### src/rtl/mos6502_int_seq.sv
// Interrupt/reset entry sequencer for the mos6502 core: arbitrates RES/NMI/BRK/IRQ
// at instruction boundaries and drives the push / vector-fetch / PC-load bus sequence.
module mos6502_int_seq #(
  parameter logic [7:0]  STACK_PAGE = 8'h01,
  parameter logic [15:0] VEC_NMI    = 16'hFFFA,
  parameter logic [15:0] VEC_RES    = 16'hFFFC,
  parameter logic [15:0] VEC_IRQ    = 16'hFFFE
) (
  input  logic        clk,
  input  logic        res,
  input  logic        rdy,
  input  logic        IRQ,
  input  logic        NMI,
  input  logic        i_flag,
  input  logic        instr_done,
  input  logic        brk_exec,
  input  logic [15:0] pc,
  input  logic [7:0]  p_in,
  input  logic [7:0]  s_in,
  input  logic [7:0]  d_in,
  output logic        busy,
  output logic [1:0]  src,
  output logic [15:0] add_bus,
  output logic [7:0]  d_out,
  output logic        write_en,
  output logic        s_dec,
  output logic        pc_load,
  output logic [15:0] pc_new,
  output logic        set_i,
  output logic [2:0]  state_dbg
);

  // Handshake: there is no valid/ready pair here; rdy is a global hold. An edge with
  // rdy=0 leaves state and every output untouched, only the NMI edge detector runs.

  typedef enum logic [2:0] {
    S_IDLE   = 3'd0,
    S_PUSH_H = 3'd1,
    S_PUSH_L = 3'd2,
    S_PUSH_P = 3'd3,
    S_VEC_L  = 3'd4,
    S_VEC_H  = 3'd5,
    S_LOAD   = 3'd6
  } state_t;

  localparam logic [1:0] SRC_RES = 2'b00;
  localparam logic [1:0] SRC_NMI = 2'b01;
  localparam logic [1:0] SRC_IRQ = 2'b10;
  localparam logic [1:0] SRC_BRK = 2'b11;

  state_t      state, state_nxt;
  logic        res_start, start_nxt;
  logic [1:0]  src_nxt;
  logic [7:0]  s_cap, s_cap_nxt;
  logic [15:0] pc_cap, pc_cap_nxt;
  logic [7:0]  vec_lo, vec_lo_nxt;
  logic        nmi_q, nmi_pending, nmi_clr;

  logic        busy_nxt, we_nxt, sdec_nxt, pcl_nxt, seti_nxt;
  logic [15:0] add_nxt, pcn_nxt;
  logic [7:0]  dout_nxt;
  logic [7:0]  sp_m1, sp_m2;

  assign state_dbg = state;

  function automatic logic [15:0] vec_of(input logic [1:0] s);
    case (s)
      SRC_RES: return VEC_RES;
      SRC_NMI: return VEC_NMI;
      default: return VEC_IRQ;
    endcase
  endfunction

  // res_start marks the reset hold: the first rdy edge after release presents PUSH_H.
  always_ff @(posedge clk or negedge res) begin
    if (!res) begin
      state       <= S_PUSH_H;
      res_start   <= 1'b1;
      src         <= SRC_RES;
      s_cap       <= 8'h00;
      pc_cap      <= 16'h0000;
      vec_lo      <= 8'h00;
      nmi_q       <= 1'b1;
      nmi_pending <= 1'b0;
      busy        <= 1'b1;
      add_bus     <= 16'h0000;
      d_out       <= 8'h00;
      write_en    <= 1'b1;
      s_dec       <= 1'b0;
      pc_load     <= 1'b0;
      pc_new      <= 16'h0000;
      set_i       <= 1'b0;
    end else begin
      state       <= state_nxt;
      res_start   <= start_nxt;
      src         <= src_nxt;
      s_cap       <= s_cap_nxt;
      pc_cap      <= pc_cap_nxt;
      vec_lo      <= vec_lo_nxt;
      nmi_q       <= NMI;
      // A fresh falling edge wins over a clear in the same cycle.
      nmi_pending <= (nmi_q & ~NMI) | (nmi_pending & ~nmi_clr);
      busy        <= busy_nxt;
      add_bus     <= add_nxt;
      d_out       <= dout_nxt;
      write_en    <= we_nxt;
      s_dec       <= sdec_nxt;
      pc_load     <= pcl_nxt;
      pc_new      <= pcn_nxt;
      set_i       <= seti_nxt;
    end
  end

  always_comb begin
    state_nxt  = state;
    start_nxt  = res_start;
    src_nxt    = src;
    s_cap_nxt  = s_cap;
    pc_cap_nxt = pc_cap;
    vec_lo_nxt = vec_lo;
    nmi_clr    = 1'b0;
    if (rdy) begin
      if (res_start) begin
        start_nxt  = 1'b0;
        s_cap_nxt  = s_in;
        pc_cap_nxt = pc;
        state_nxt  = S_PUSH_H;
      end else begin
        case (state)
          S_IDLE: begin
            if (instr_done) begin
              if (nmi_pending) begin
                src_nxt   = SRC_NMI;
                state_nxt = S_PUSH_H;
              end else if (brk_exec) begin
                src_nxt   = SRC_BRK;
                state_nxt = S_PUSH_H;
              end else if (!IRQ && !i_flag) begin
                src_nxt   = SRC_IRQ;
                state_nxt = S_PUSH_H;
              end
              s_cap_nxt  = s_in;
              pc_cap_nxt = pc;
            end
          end
          S_PUSH_H: state_nxt = S_PUSH_L;
          S_PUSH_L: state_nxt = S_PUSH_P;
          S_PUSH_P: begin
            state_nxt = S_VEC_L;
            // An NMI pending during an IRQ/BRK entry takes over the vector fetch.
            if (nmi_pending && src[1]) src_nxt = SRC_NMI;
            nmi_clr = (src_nxt == SRC_NMI);
          end
          S_VEC_L: begin
            state_nxt  = S_VEC_H;
            vec_lo_nxt = d_in;
          end
          S_VEC_H: state_nxt = S_LOAD;
          S_LOAD:  state_nxt = S_IDLE;
          default: state_nxt = S_IDLE;
        endcase
      end
    end
  end

  assign sp_m1 = s_cap_nxt - 8'd1;
  assign sp_m2 = s_cap_nxt - 8'd2;

  always_comb begin
    busy_nxt = busy;
    add_nxt  = add_bus;
    dout_nxt = d_out;
    we_nxt   = write_en;
    sdec_nxt = s_dec;
    pcl_nxt  = pc_load;
    pcn_nxt  = pc_new;
    seti_nxt = set_i;
    if (rdy) begin
      busy_nxt = (state_nxt != S_IDLE);
      dout_nxt = 8'h00;
      we_nxt   = 1'b1;
      sdec_nxt = 1'b0;
      pcl_nxt  = 1'b0;
      seti_nxt = 1'b0;
      case (state_nxt)
        S_PUSH_H: begin
          add_nxt  = {STACK_PAGE, s_cap_nxt};
          dout_nxt = (src_nxt == SRC_RES) ? 8'h00 : pc_cap_nxt[15:8];
          we_nxt   = (src_nxt == SRC_RES);
          sdec_nxt = 1'b1;
        end
        S_PUSH_L: begin
          add_nxt  = {STACK_PAGE, sp_m1};
          dout_nxt = (src_nxt == SRC_RES) ? 8'h00 : pc_cap_nxt[7:0];
          we_nxt   = (src_nxt == SRC_RES);
          sdec_nxt = 1'b1;
        end
        S_PUSH_P: begin
          add_nxt  = {STACK_PAGE, sp_m2};
          dout_nxt = (src_nxt == SRC_RES) ? 8'h00 :
                     {p_in[7:6], 1'b1, (src_nxt == SRC_BRK), p_in[3:0]};
          we_nxt   = (src_nxt == SRC_RES);
          sdec_nxt = 1'b1;
        end
        S_VEC_L: add_nxt = vec_of(src_nxt);
        S_VEC_H: add_nxt = add_bus + 16'd1;
        S_LOAD: begin
          pcn_nxt  = {d_in, vec_lo};
          pcl_nxt  = 1'b1;
          seti_nxt = 1'b1;
        end
        default: add_nxt = add_bus;
      endcase
    end
  end

endmodule
### config.mk
export PLATFORM = asap7
export DESIGN_NAME = mos6502_int_seq
export DESIGN_NICKNAME = d
export VERILOG_FILES = /design/src/rtl/mos6502_int_seq.sv
export SDC_FILE = /design/constraint.sdc
export NUM_CORES = 1
export LEC_CHECK = 0
export ABC_CLOCK_PERIOD_IN_PS = 385
export BUFFER_PORTS_ARGS = -buffer_cell BUFx2_ASAP7_75t_R
export CAP_MARGIN = 20
export CORE_MARGIN = 2
export CORE_UTILIZATION = 61
export CORNER = BC
export CTS_CLUSTER_SIZE = 8
export DETAILED_ROUTE_END_ITERATION = 8
export PLACE_DENSITY = 0.87
export SYNTH_ARGS = -nofsm -noshare
export SYNTH_HDL_FRONTEND = slang
export SYNTH_SLANG_ARGS = --single-unit
export TNS_END_PERCENT = 50
### constraint.sdc
# times in ps, capacitances in fF
create_clock -name clk -period 385 [get_ports clk]
set_input_delay 77 -clock clk [delete_from_list [all_inputs] [get_ports clk]]
set_output_delay 77 -clock clk [all_outputs]
set_load 10 [all_outputs]
; ---- Word level (Yosys, flattened, before mapping)
; Index checks and enable logic that the tools add are counted.
; W data, S select, Z words.
[word_totals]
out_inout_bits = 50
word_cells = 88
reg_bits = 84
in_bits = 48
[op_classes]
bitwise_logic = 6
mux = 38
add_sub_neg = 3
n_reduce_logical = 12
eq_ne = 14
[op_table]
columns = op, n
row1 = $pmux W16 S5, 1
row2 = $mux W16, 4
row3 = $mux W8, 7
row4 = $pmux W8 S3, 1
row5 = $mux W2, 10
row6 = $mux W3, 6
row7 = $pmux W3 S6, 1
row8 = $add A16 B1 Y16 const B, 1
row9 = $eq A3 B3 Y1 const B, 5
row10 = $eq A3 B2 Y1 const B, 4
row11 = $sub A8 B1 Y8 const B, 1
row12 = $sub A8 B2 Y8 const B, 1
row13 = $eq A3 B1 Y1 const B, 2
row14 = $mux W1, 6
row15 = $pmux W3 S2, 1
row16 = $reduce_bool A5 Y1, 1
row17 = $eq A2 B1 Y1 const B, 2
row18 = $pmux W2 S2, 1
row19 = $reduce_and A2 Y1, 2
row20 = $logic_not A3 Y1, 1
row21 = $not A1 Y1, 3
row22 = $reduce_and A3 Y1, 1
row23 = $reduce_bool A3 Y1, 1
row24 = $reduce_or A3 Y1, 1
row25 = 6 further kinds, 9

; ---- Depth between registers and ports, before layout
; Gate-level depths: netlist (run 1).
[depth]
depth_word = 12
depth_mapped = 10
mapped_depth_nobuf = 8

; ---- Least setup slack after synthesis (run 1)
; Ideal clock, no wire load.
[synth_timing]
path_type = register to register
start = register state[1] (netlist: state_dbg[1])
end = register add_bus[4]
path_slack_ps = 104.0
required_ps = 370.2
path_buffers = 2
synth_period_minus_slack_ps = 281.0
arrival_time_ps = 266.2
path_stages_with_launch = 10
setup_ps = 14.8
cell_sequence = DFFASRHQNx1 BUFx3 INVx1 AND4x1 NOR3x1 BUFx3 OR4x1 OA22x2 OAI22x1 OA22x2
[synth_via]
elab_chain_cells = 10
elab_cells_between_ends = 26
classes_between = add/sub: 2 / eq/ne: 10 / mux: 11 / reduce/logical: 3
[synth_rtl]
columns = element, line_no
row1 = from (decl), 51  ; state_t state, state_nxt;
row2 = from (signal assigned), 94  ; state <= state_nxt;
row3 = $mux W3, 138  ; end else if (!IRQ && !i_flag) begin
row4 = $mux W3, 135  ; end else if (brk_exec) begin
row5 = $mux W3, 132  ; if (nmi_pending) begin
row6 = $mux W3, 131  ; if (instr_done) begin
row7 = $pmux W3 S6, 129  ; case (state)
row8 = $mux W3, 123  ; if (res_start) begin
row9 = $mux W3, 122  ; if (rdy) begin
row10 = $eq A3 B3 Y1 (tied with other cells), 185  ; case (state_nxt)
row11 = $reduce_bool A5 Y1 (no line), --
row12 = $reduce_and A2 Y1 (no line), --
row13 = to (signal assigned), 104  ; add_bus <= add_nxt;
row14 = to (decl), 23  ; output logic [15:0] add_bus,
; Parallel ways exist; a longest one is shown, timed or not.
; A chain may end at the register's enable or synchronous reset.

; ---- Final worst setup path (run 1)
[layout_timing]
start = register res_start
end = register add_bus[9]
[layout_via]
elab_chain_cells = 5
elab_cells_between_ends = 10
classes_between = eq/ne: 5 / mux: 3 / reduce/logical: 2
[layout_rtl]
columns = element, line_no
row1 = from (decl), 52  ; logic res_start, start_nxt;
row2 = from (signal assigned), 95  ; res_start <= start_nxt;
row3 = $mux W3 *, 123
row4 = $mux W3 *, 122
row5 = $eq A3 B3 Y1 (tied with other cells), 185
row6 = $reduce_bool A5 Y1 (no line), --
row7 = $reduce_and A2 Y1 (no line), --
; Mark *: on every way between the ends. The rest lies on a longest branch, timed or not.

==> flow_summary.json, run 1 <==
{
  "status": "completed",
  "clk_latency_ps": 49,
  "yosysWarnings": 1,
  "hp-start": "NMI",
  "crit_type": "reg2reg",
  "routedWlPerCell_um": 2.09,
  "timing.final.ws_setup_ps": 91.2,
  "cts_buffers": 9,
  "grt_pass1_vias": 4735,
  "die_area_um2": 214,
  "start_kind": "flop",
  "path_cells": "AND2x2 -> AND3x1 -> NOR3x1 -> OA21x2 -> NOR2x1 -> AO221x1 -> INVx1",
  "first_pass_iters": 4,
  "arrival_ps": 330,
  "slowest_stage": "DFFASRHQNx1",
  "avgSynthCellArea_um2": 0.140,
  "overflow": 0,
  "first_iter_violations": 155,
  "ys_ff_latch": 84,
  "p_per_area_nw_per_um2": 26500,
  "cts.sinks": 84,
  "rr_endpoint": "add_bus[9]$_DFFE_PN0P_",
  "crit_fanout": 14,
  "rrSetupSlack_ps": 91,
  "synth_ff_type": "DFFASRHQNx1",
  "vdd_drop_max_v": 0.0126,
  "ctsHoldBuffers": 0,
  "fin_setup_tns_ps": 0,
  "gp_congestion": 0.629,
  "place_hpwl_um": 1200,
  "htree_num_levels": 3,
  "critPathMaxStageDelay_ps": 73,
  "grt_pass1_wl_um": 2430,
  "rsz0062_at_grt": "no",
  "worstPathRequired_ps": 421,
  "whs_path_depth": 1,
  "async_reset_ff_share_pct": 100,
  "cts_tree": "built",
  "yosys.area.top_type": "DFFASRHQNx1",
  "ioPinCount": 98,
  "synth_common_cells": "DFFASRHQNx1, INVx1, AO21x1",
  "finalWirelength_um": 1550,
  "final-setup-viol-count": 0,
  "hold_violations": 0,
  "dr_total_vias": 5347,
  "cts_root_buf": "BUFx2",
  "die_w_um": 14.6,
  "worst_pin_slew_ps": 169,
  "yosysMostFrequentCell": "DFFASRHQNx1",
  "core-area_um2": 109,
  "clk_pin_slew_worst_paths_ps": 31,
  "slew_violations": 0,
  "start_util_pct": 63.6,
  "syn_area_um2": 69.1,
  "synth.distinct_cells": 42,
  "drive_gt1_share_pct": 33.4,
  "worstReg2RegStart": "res_start$_DFFE_PN1P_",
  "track_usage_pct": 8.70,
  "finalCritPeriodShare_pct": 76.3,
  "reg2regPathDepth": 7,
  "slew_headroom_pct": 47.3,
  "fmax_mhz": 3400,
  "synth_area_leaders": "DFFASRHQNx1, AO21x1, OA21x2",
  "place_worst_setup_slack_ps": 68.5,
  "port_buffers": 95,
  "die_h_um": 14.6,
  "nets": 708,
  "cts_resized": 0,
  "vias_per_cell": 7.22,
  "fp-row-count": 38,
  "synth_top_area_share_pct": 46.1,
  "drc_errors": 0,
  "fin_skew_ps": 4.46,
  "utilization_pct": 75.4,
  "post_cts.repair.setup_buffers": 0,
  "final.min_clock_period_ps": 294,
  "grt_max_degree": 46,
  "synthCells": 492,
  "hold_path.class": "in2reg",
  "leakage_nw": 39.6,
  "maxCapViolCount": 0,
  "cp-end-kind": "flop",
  "postRouteAntennaNets": 0,
  "syn2layout_area_growth_pct": 18.5,
  "min_to": "nmi_q$_DFF_PN1_",
  "n_antenna_cell": 0,
  "clockBufferDepth": 2,
  "seq_area_frac_synth_pct": 46.1
}
flip-flops by register name, summed over array words and instances, names as in the netlist:
| register | flops |
|---|---|
| add_bus | 16 |
| busy | 1 |
| d_out | 8 |
| nmi_pending | 1 |
| nmi_q | 1 |
| pc_cap | 16 |
| pc_new | 16 |
| res_start | 1 |
| s_cap | 8 |
| s_dec | 1 |
| set_i | 1 |
| src | 2 |
| state_dbg | 3 |
| vec_lo | 8 |
| write_en | 1 |
layer usage:
layer	routed length, um	vias to the layer above	global-route usage [%]	share of wire, %
M1	-	1937	-	-
M4	231	70	2.82	15
M7	0	-	0	0
M6	0	0	0	0
M5	73	0	2.92	4.7
M3	736	488	17.0	48
M2	505	2852	20.0	33
stage by stage:
stage / instances / instance area (um^2) / power (mW) / hold WS, ps
2_1_floorplan: 575 / 72.7 / 1.79 / 33.0
3_3_place_gp: 725 / 80.3 / 1.95 / 33.7
3_5_place_dp: 725 / 80.3 / 1.97 / 34.5
4_1_cts: 741 / 81.9 / 2.17 / 23.6
5_1_grt: 741 / 81.9 / 2.23 / 19.6
6_report: 741 / 81.9 / 2.17 / 25.0
cell usage in the layout (no fill, tap or decap), drive strengths merged, types with 16 or more instances in the layout:
cell       instances
AND2              16
AND3              28
AO21              49
BUF              116
DFFASRHQN         84
INV               74
NAND2             38
NOR2              23
OA21              39
TIEHI             84
power by group:
group / internal, mW / switching (mW) / leakage, nW / total (mW)
registers: 0.540 / 0.0936 / 9.86 / 0.634
clock network: 0.0803 / 0.119 / 1.20 / 0.200
logic: 0.516 / 0.818 / 28.6 / 1.33
total: 1.14 / 1.03 / 39.6 / 2.17
worst max path at each step:
stage | startpoint | end | slack (ps) | cells past startpoint
finish | res_start$_DFFE_PN1P_ | add_bus[9]$_DFFE_PN0P_ | 91 | 7
global route | res_start$_DFFE_PN1P_ | add_bus[9]$_DFFE_PN0P_ | 82 | 7
CTS | res_start$_DFFE_PN1P_ | add_bus[9]$_DFFE_PN0P_ | 94 | 7
detailed placement | rdy | add_bus[9]$_DFFE_PN0P_ | 68 | 8
global placement | rdy | add_bus[9]$_DFFE_PN0P_ | 72 | 8
floorplan | state_dbg[1]$_DFF_PN0_ | add_bus[4]$_DFFE_PN0P_ | 104 | 9
cell families after synthesis:
logic type,synth area share [%]
buf+inv,7.91
flops,46.1
compound gates,24.9
other cells,0.0633
xor+xnor,1.86
simple gates,19.2
critical path: cells and delay by family, from the launching register on:
family | cells | cell delay [ps]
compound gates | 2 | 64
buf+inv | 1 | 7
flops | 1 | 73
simple gates | 4 | 134
layout make-up:
class / instances / area [um^2]
clock buffer: 12 / 1.24
timing repair buffer: 104 / 7.71
tap: 76 / 2.22
tie: 84 / 3.67
clock inverter: 4 / 0.365
fill: 547 / 26.7
inverter: 70 / 3.11
sequential: 84 / 31.8
multi-input combinational: 307 / 31.7
(Power assumes the default switching activity.)
==> run 2, diff against run 1 <==
--- a/config.mk
+++ b/config.mk
@@ -5,15 +5,15 @@
 export SDC_FILE = /design/constraint.sdc
 export NUM_CORES = 1
 export LEC_CHECK = 0
-export ABC_CLOCK_PERIOD_IN_PS = 385
+export ABC_CLOCK_PERIOD_IN_PS = 300
 export BUFFER_PORTS_ARGS = -buffer_cell BUFx2_ASAP7_75t_R
 export CAP_MARGIN = 20
 export CORE_MARGIN = 2
-export CORE_UTILIZATION = 61
+export CORE_UTILIZATION = 57
 export CORNER = BC
 export CTS_CLUSTER_SIZE = 8
 export DETAILED_ROUTE_END_ITERATION = 8
-export PLACE_DENSITY = 0.87
+export PLACE_DENSITY = 0.82
 export SYNTH_ARGS = -nofsm -noshare
 export SYNTH_HDL_FRONTEND = slang
 export SYNTH_SLANG_ARGS = --single-unit
==> constraint.sdc (replaced) <==
# times in ps, capacitances in fF
create_clock -name clk -period 300 [get_ports clk]
set_input_delay 60 -clock clk [delete_from_list [all_inputs] [get_ports clk]]
set_output_delay 60 -clock clk [all_outputs]
set_load 10 [all_outputs]
==> run 2 against run 1 <==
Register-to-register slack worse by 75 ps. Sequential share of layout area shrank 0.68 points. Via count shrank 0.17%. Largest cell class unchanged.
==> flow_summary.json, run 2 (synthesis gave the netlist of run 1 again) <==
{
  "m2Wirelength_um": 543,
  "path_common_cell": "BUFx6f",
  "final_cell_mix": "BUFx2, DFFASRHQNx1, TIEHIx1, INVx1, AO21x1",
  "vdd_drop_max_v": 0.0175,
  "first_iter_violations": 186,
  "die_area_um2": 225,
  "port_buffers": 95,
  "utilization_pct": 70.7,
  "fin_setup_tns_ps": 0,
  "final.min_clock_period_ps": 284,
  "first_pass_iters": 4,
  "crit_fanout": 32,
  "cts_resized": 0,
  "clockBufferDepth": 2,
  "gp_congestion": 0.635,
  "finalCritPeriodShare_pct": 94.7,
  "leakage_nw": 41.1,
  "crit_type": "reg2reg",
  "critPathMaxStageDelay_ps": 67,
  "overflow": 0,
  "fmax_mhz": 3520,
  "slew_headroom_pct": 54.8,
  "cts.sinks": 84,
  "post_cts.repair.setup_buffers": 0,
  "clk_latency_ps": 49,
  "htree_num_levels": 3,
  "rsz0062_at_grt": "no",
  "postRouteAntennaNets": 0,
  "reg_top3": "add_bus (16), pc_cap (16), pc_new (16)",
  "fin_skew_ps": 3.43,
  "grt_max_degree": 38,
  "start_util_pct": 58.6,
  "start_kind": "flop",
  "dr_wl_m4_um": 197,
  "nets": 716,
  "hold_violations": 0,
  "final-setup-viol-count": 0,
  "dr_total_vias": 5338,
  "die_w_um": 15.0,
  "path_cells": "AND4x2 -> OAI21x1 -> BUFx6f -> BUFx6f -> NAND2x1 -> OA21x2 -> AND3x1 -> AO21x1 -> AO32x1",
  "routedWlPerCell_um": 2.07,
  "cp_top_family": "simple AND/OR/NAND/NOR gates",
  "p_per_area_nw_per_um2": 34000,
  "grt_pass1_wl_um": 2450,
  "cp-end-kind": "flop",
  "ctsHoldBuffers": 0,
  "syn2layout_area_growth_pct": 20.6,
  "n_antenna_cell": 0,
  "status": "completed",
  "track_usage_pct": 8.25,
  "worstPathRequired_ps": 335,
  "vias_per_cell": 7.09,
  "worst_pin_slew_ps": 144,
  "arrival_ps": 320,
  "clk_pin_slew_worst_paths_ps": 21,
  "maxCapViolCount": 0,
  "mostFrequentLayoutCell": "BUFx2",
  "cts_root_buf": "BUFx4",
  "drive_gt1_share_pct": 34.2,
  "die_h_um": 15.0,
  "cp_num_buf_inv": 2,
  "hold_path.class": "in2reg",
  "num-fill-cells": 631,
  "cts_buffers": 9,
  "cts_tree": "built",
  "finalWirelength_um": 1560,
  "core-area_um2": 118,
  "place_hpwl_um": 1220,
  "slew_violations": 0,
  "slowest_stage": "DFFASRHQNx1",
  "grt_pass1_vias": 4837,
  "ioPinCount": 98,
  "fp-row-count": 40,
  "drc_errors": 0,
  "wl_m3_um": 742
}
-- run 2: cell types whose count changed in the layout (fill, tap and decap cells not counted) --
cell / previous run / this run
BUFx3: 9 / 14
BUFx6f: 0 / 3
BUFx8: 2 / 0
BUFx2: 104 / 95
BUFx12: 1 / 2
CKINVDCx5p33: 0 / 1
BUFx4: 0 / 9
-- run 2: final timing paths --
| path | from | to | slack [ps] | depth (start not counted) |
|---|---|---|---|---|
| worst max-delay path | state_dbg[0]$_DFF_PN1_ | d_out[3]$_DFFE_PN0P_ | 16 | 9 |
| worst min-delay path | NMI | nmi_q$_DFF_PN1_ | 10 | 1 |
| worst max register to register | state_dbg[0]$_DFF_PN1_ | d_out[3]$_DFFE_PN0P_ | 16 | 9 |
| worst min register to register | nmi_q$_DFF_PN1_ | nmi_pending$_DFF_PN0_ | 34 | 1 |
| max in group asynchronous | res | d_out[0]$_DFFE_PN0P_ | 195 | 2 |
| min in group asynchronous | res | s_dec$_DFFE_PN0P_ | 25 | 1 |
-- run 2: final cells by class --
class	instances	area, um^2	area share, %
sequential	84	31.8	38.2
clock buffer	11	1.39	1.66
tap	80	2.33	2.80
multi-input combinational	307	31.7	38.1
inverter	70	3.11	3.73
timing repair buffer	112	8.59	10.3
tie	84	3.67	4.41
clock inverter	5	0.685	0.822
-- run 2: power by group --
part / internal [mW] / total [mW] / switching [mW] / leakage (nW)
logic: 0.680 / 1.73 / 1.05 / 29.7
registers: 0.693 / 0.816 / 0.122 / 9.86
clock network: 0.129 / 0.290 / 0.161 / 1.51
total: 1.50 / 2.84 / 1.33 / 41.1
-- run 2: worst reg2reg max path, stage delays in order (launching register included) --
cell	delay (ps)
DFFASRHQNx1	67
AND4x2	46
OAI21x1	18
BUFx6f	22
BUFx6f	19
NAND2x1	32
OA21x2	19
AND3x1	19
AO21x1	12
AO32x1	17
-- run 2: routing by layer --
layer,share of wire (%),track usage [%],vias to the layer above
M7,0.32,0.252,-
M6,0,0,2
M5,4.4,2.73,2
M4,13,2.46,75
M3,48,15.9,433
M2,35,19.2,2873
M1,-,-,1953
-- run 2: per-stage QoR --
step	hold WS [ps]	instances	power [mW]	instance area, um^2	setup slack, ps
2_1_floorplan	33.0	575	2.29	72.7	19.0
3_3_place_gp	33.7	737	2.53	81.3	19.9
3_5_place_dp	34.5	737	2.56	81.3	16.0
4_1_cts	9.53	753	2.84	83.3	22.0
5_1_grt	7.22	753	2.92	83.3	9.85
6_report	9.72	753	2.84	83.3	15.8
==> run 3, diff against run 2 <==
==> constraint.sdc (replaced) <==
# times in ps, capacitances in fF
create_clock -name clk -period 300 [get_ports clk]
set_input_delay 15 -clock clk [delete_from_list [all_inputs] [get_ports clk]]
set_output_delay 15 -clock clk [all_outputs]
set_load 10 [all_outputs]
==> run 3 against run 2 <==
Combinational power about the same. Design area grew 4.2%. Critical endpoint is now add_bus[15]$_DFFE_PN0P_. Cell count increased by 7.4%. Fmax is 6.4% higher. Register-to-register slack better by 17 ps. Clock-buffer cell count stayed put. Flip-flop and latch count unchanged. Critical path depth is 2 lower. Total power is 0.65% lower. Utilization is 3.0 points higher. Clock skew shrank 0.15 ps.
==> flow_summary.json, run 3 (synthesis gave the netlist of run 1 again) <==
{
  "status": "completed",
  "reg2regPathDepth": 7,
  "postRouteAntennaNets": 0,
  "crit_fanout": 6,
  "finalCritPeriodShare_pct": 89.1,
  "start_kind": "flop",
  "reg_top3": "add_bus (16), pc_cap (16), pc_new (16)",
  "cts_root_buf": "BUFx4",
  "grt_use_m2_pct": 19.0,
  "place_hpwl_um": 1190,
  "fin_skew_ps": 3.28,
  "leakage_nw": 42.8,
  "clk_latency_ps": 48,
  "drc_errors": 0,
  "overflow": 0,
  "die_area_um2": 225,
  "slew_headroom_pct": 46.7,
  "maxCapViolCount": 0,
  "first_pass_iters": 6,
  "rrSetupSlack_ps": 33,
  "n_antenna_cell": 0,
  "drive_gt1_share_pct": 39.2,
  "placed_cell_area_um2": 80.9,
  "hold_path.class": "in2async",
  "core-area_um2": 118,
  "worstPathRequired_ps": 335,
  "mostFrequentLayoutCell": "BUFx2",
  "ioPinCount": 98,
  "htree_num_levels": 3,
  "final_cell_mix": "BUFx2, DFFASRHQNx1, TIEHIx1, INVx1, AO21x1",
  "multi_input_area_um2": 31.7,
  "vias_per_cell": 6.82,
  "finalInstanceArea_um2": 86.8,
  "arrival_ps": 302,
  "clk_pin_slew_worst_paths_ps": 22,
  "final-setup-viol-count": 0,
  "utilization_pct": 73.7,
  "track_usage_pct": 8.47,
  "die_h_um": 15.0,
  "gp_congestion": 0.629,
  "dr_total_vias": 5515,
  "clockBufferDepth": 2,
  "cts_buffers": 9,
  "worst_pin_slew_ps": 170,
  "fp-row-count": 40,
  "cts_tree": "built",
  "crit_type": "reg2reg",
  "grt_pass1_wl_um": 2550,
  "hold_violations": 0,
  "gr-usage-m4_pct": 2.83,
  "finalPower_mw": 2.82,
  "nets": 772,
  "grt_pass1_vias": 5035,
  "grt_max_degree": 47,
  "grt.busiest_layer": "M2",
  "syn2layout_area_growth_pct": 25.7,
  "final.min_clock_period_ps": 267,
  "start_util_pct": 58.6,
  "p_per_area_nw_per_um2": 32400,
  "fin_setup_tns_ps": 0,
  "cts.sinks": 84,
  "fmax_mhz": 3740,
  "port_buffers": 95,
  "regArea_um2": 31.8,
  "cp-end-kind": "flop",
  "slew_violations": 0,
  "vdd_drop_max_v": 0.0170,
  "first_iter_violations": 161,
  "grt.m3_usage_pct": 17.3,
  "cts_resized": 0,
  "finalWirelength_um": 1590,
  "num-fill-cells": 562,
  "die_w_um": 15.0,
  "routedWlPerCell_um": 1.97,
  "rsz0062_at_grt": "no"
}
-- run 3: cell count changes in the layout (fill, tap and decap cells not counted), sizes merged --
cell     change
INV          +1
BUF         +56
CKINVDC      -1
-- run 3: worst max-delay path, cell delays in order, from the launching register on --
cell and delay (ps):
DFFASRHQNx1 52, OR5x1 42, OR5x1 51, OR5x1 42
OR2x2 23, NOR2x2 10, AO21x1 15, AO22x2 16
-- run 3: where the power goes --
part | switching [mW] | internal [mW] | total [mW]
logic | 1.06 | 0.688 | 1.75
clock network | 0.151 | 0.109 | 0.260
registers | 0.115 | 0.694 | 0.809
total | 1.33 | 1.49 | 2.82
-- run 3: final timing paths --
check / startpoint / to
worst min-delay path: res / pc_new[3]$_DFFE_PN0P_
worst max register to register: add_bus[1]$_DFFE_PN0P_ / add_bus[15]$_DFFE_PN0P_
worst min register to register: nmi_q$_DFF_PN1_ / nmi_pending$_DFF_PN0_
max in group asynchronous: res / add_bus[5]$_DFFE_PN0P_
worst max-delay path: add_bus[1]$_DFFE_PN0P_ / add_bus[15]$_DFFE_PN0P_
min in group clk: s_in[3] / s_cap[3]$_DFF_PN0_
-- run 3: cell type report --
type / instances / area share [%]
sequential: 84 / 36.7
multi-input combinational: 307 / 36.5
timing repair buffer: 168 / 14.4
tie: 84 / 4.23
inverter: 70 / 3.58
tap: 80 / 2.69
clock buffer: 11 / 1.41
clock inverter: 5 / 0.487
-- run 3: repair_timing --
action                    in CTS  in global routing
hold endpoints to repair      52                  0
setup buffers                  0                  0
hold buffers                  59                  0
-- run 3: through the flow --
step                      hold WS (ps)  std cells  setup WS (ps)
after floorplan                  -10.8        575           19.0
after global placement            18.2        734           41.8
after detailed placement          18.3        734           38.8
after CTS                        0.234        809           35.6
after global routing             0.406        809           27.3
final                            0.290        809           32.8
-- run 3: per-layer routing --
metal	wire (um)	vias up
M1	-	2065
M2	536	2893
M3	770	487
M4	224	70
M5	61	0
M6	0	0
M7	0	-
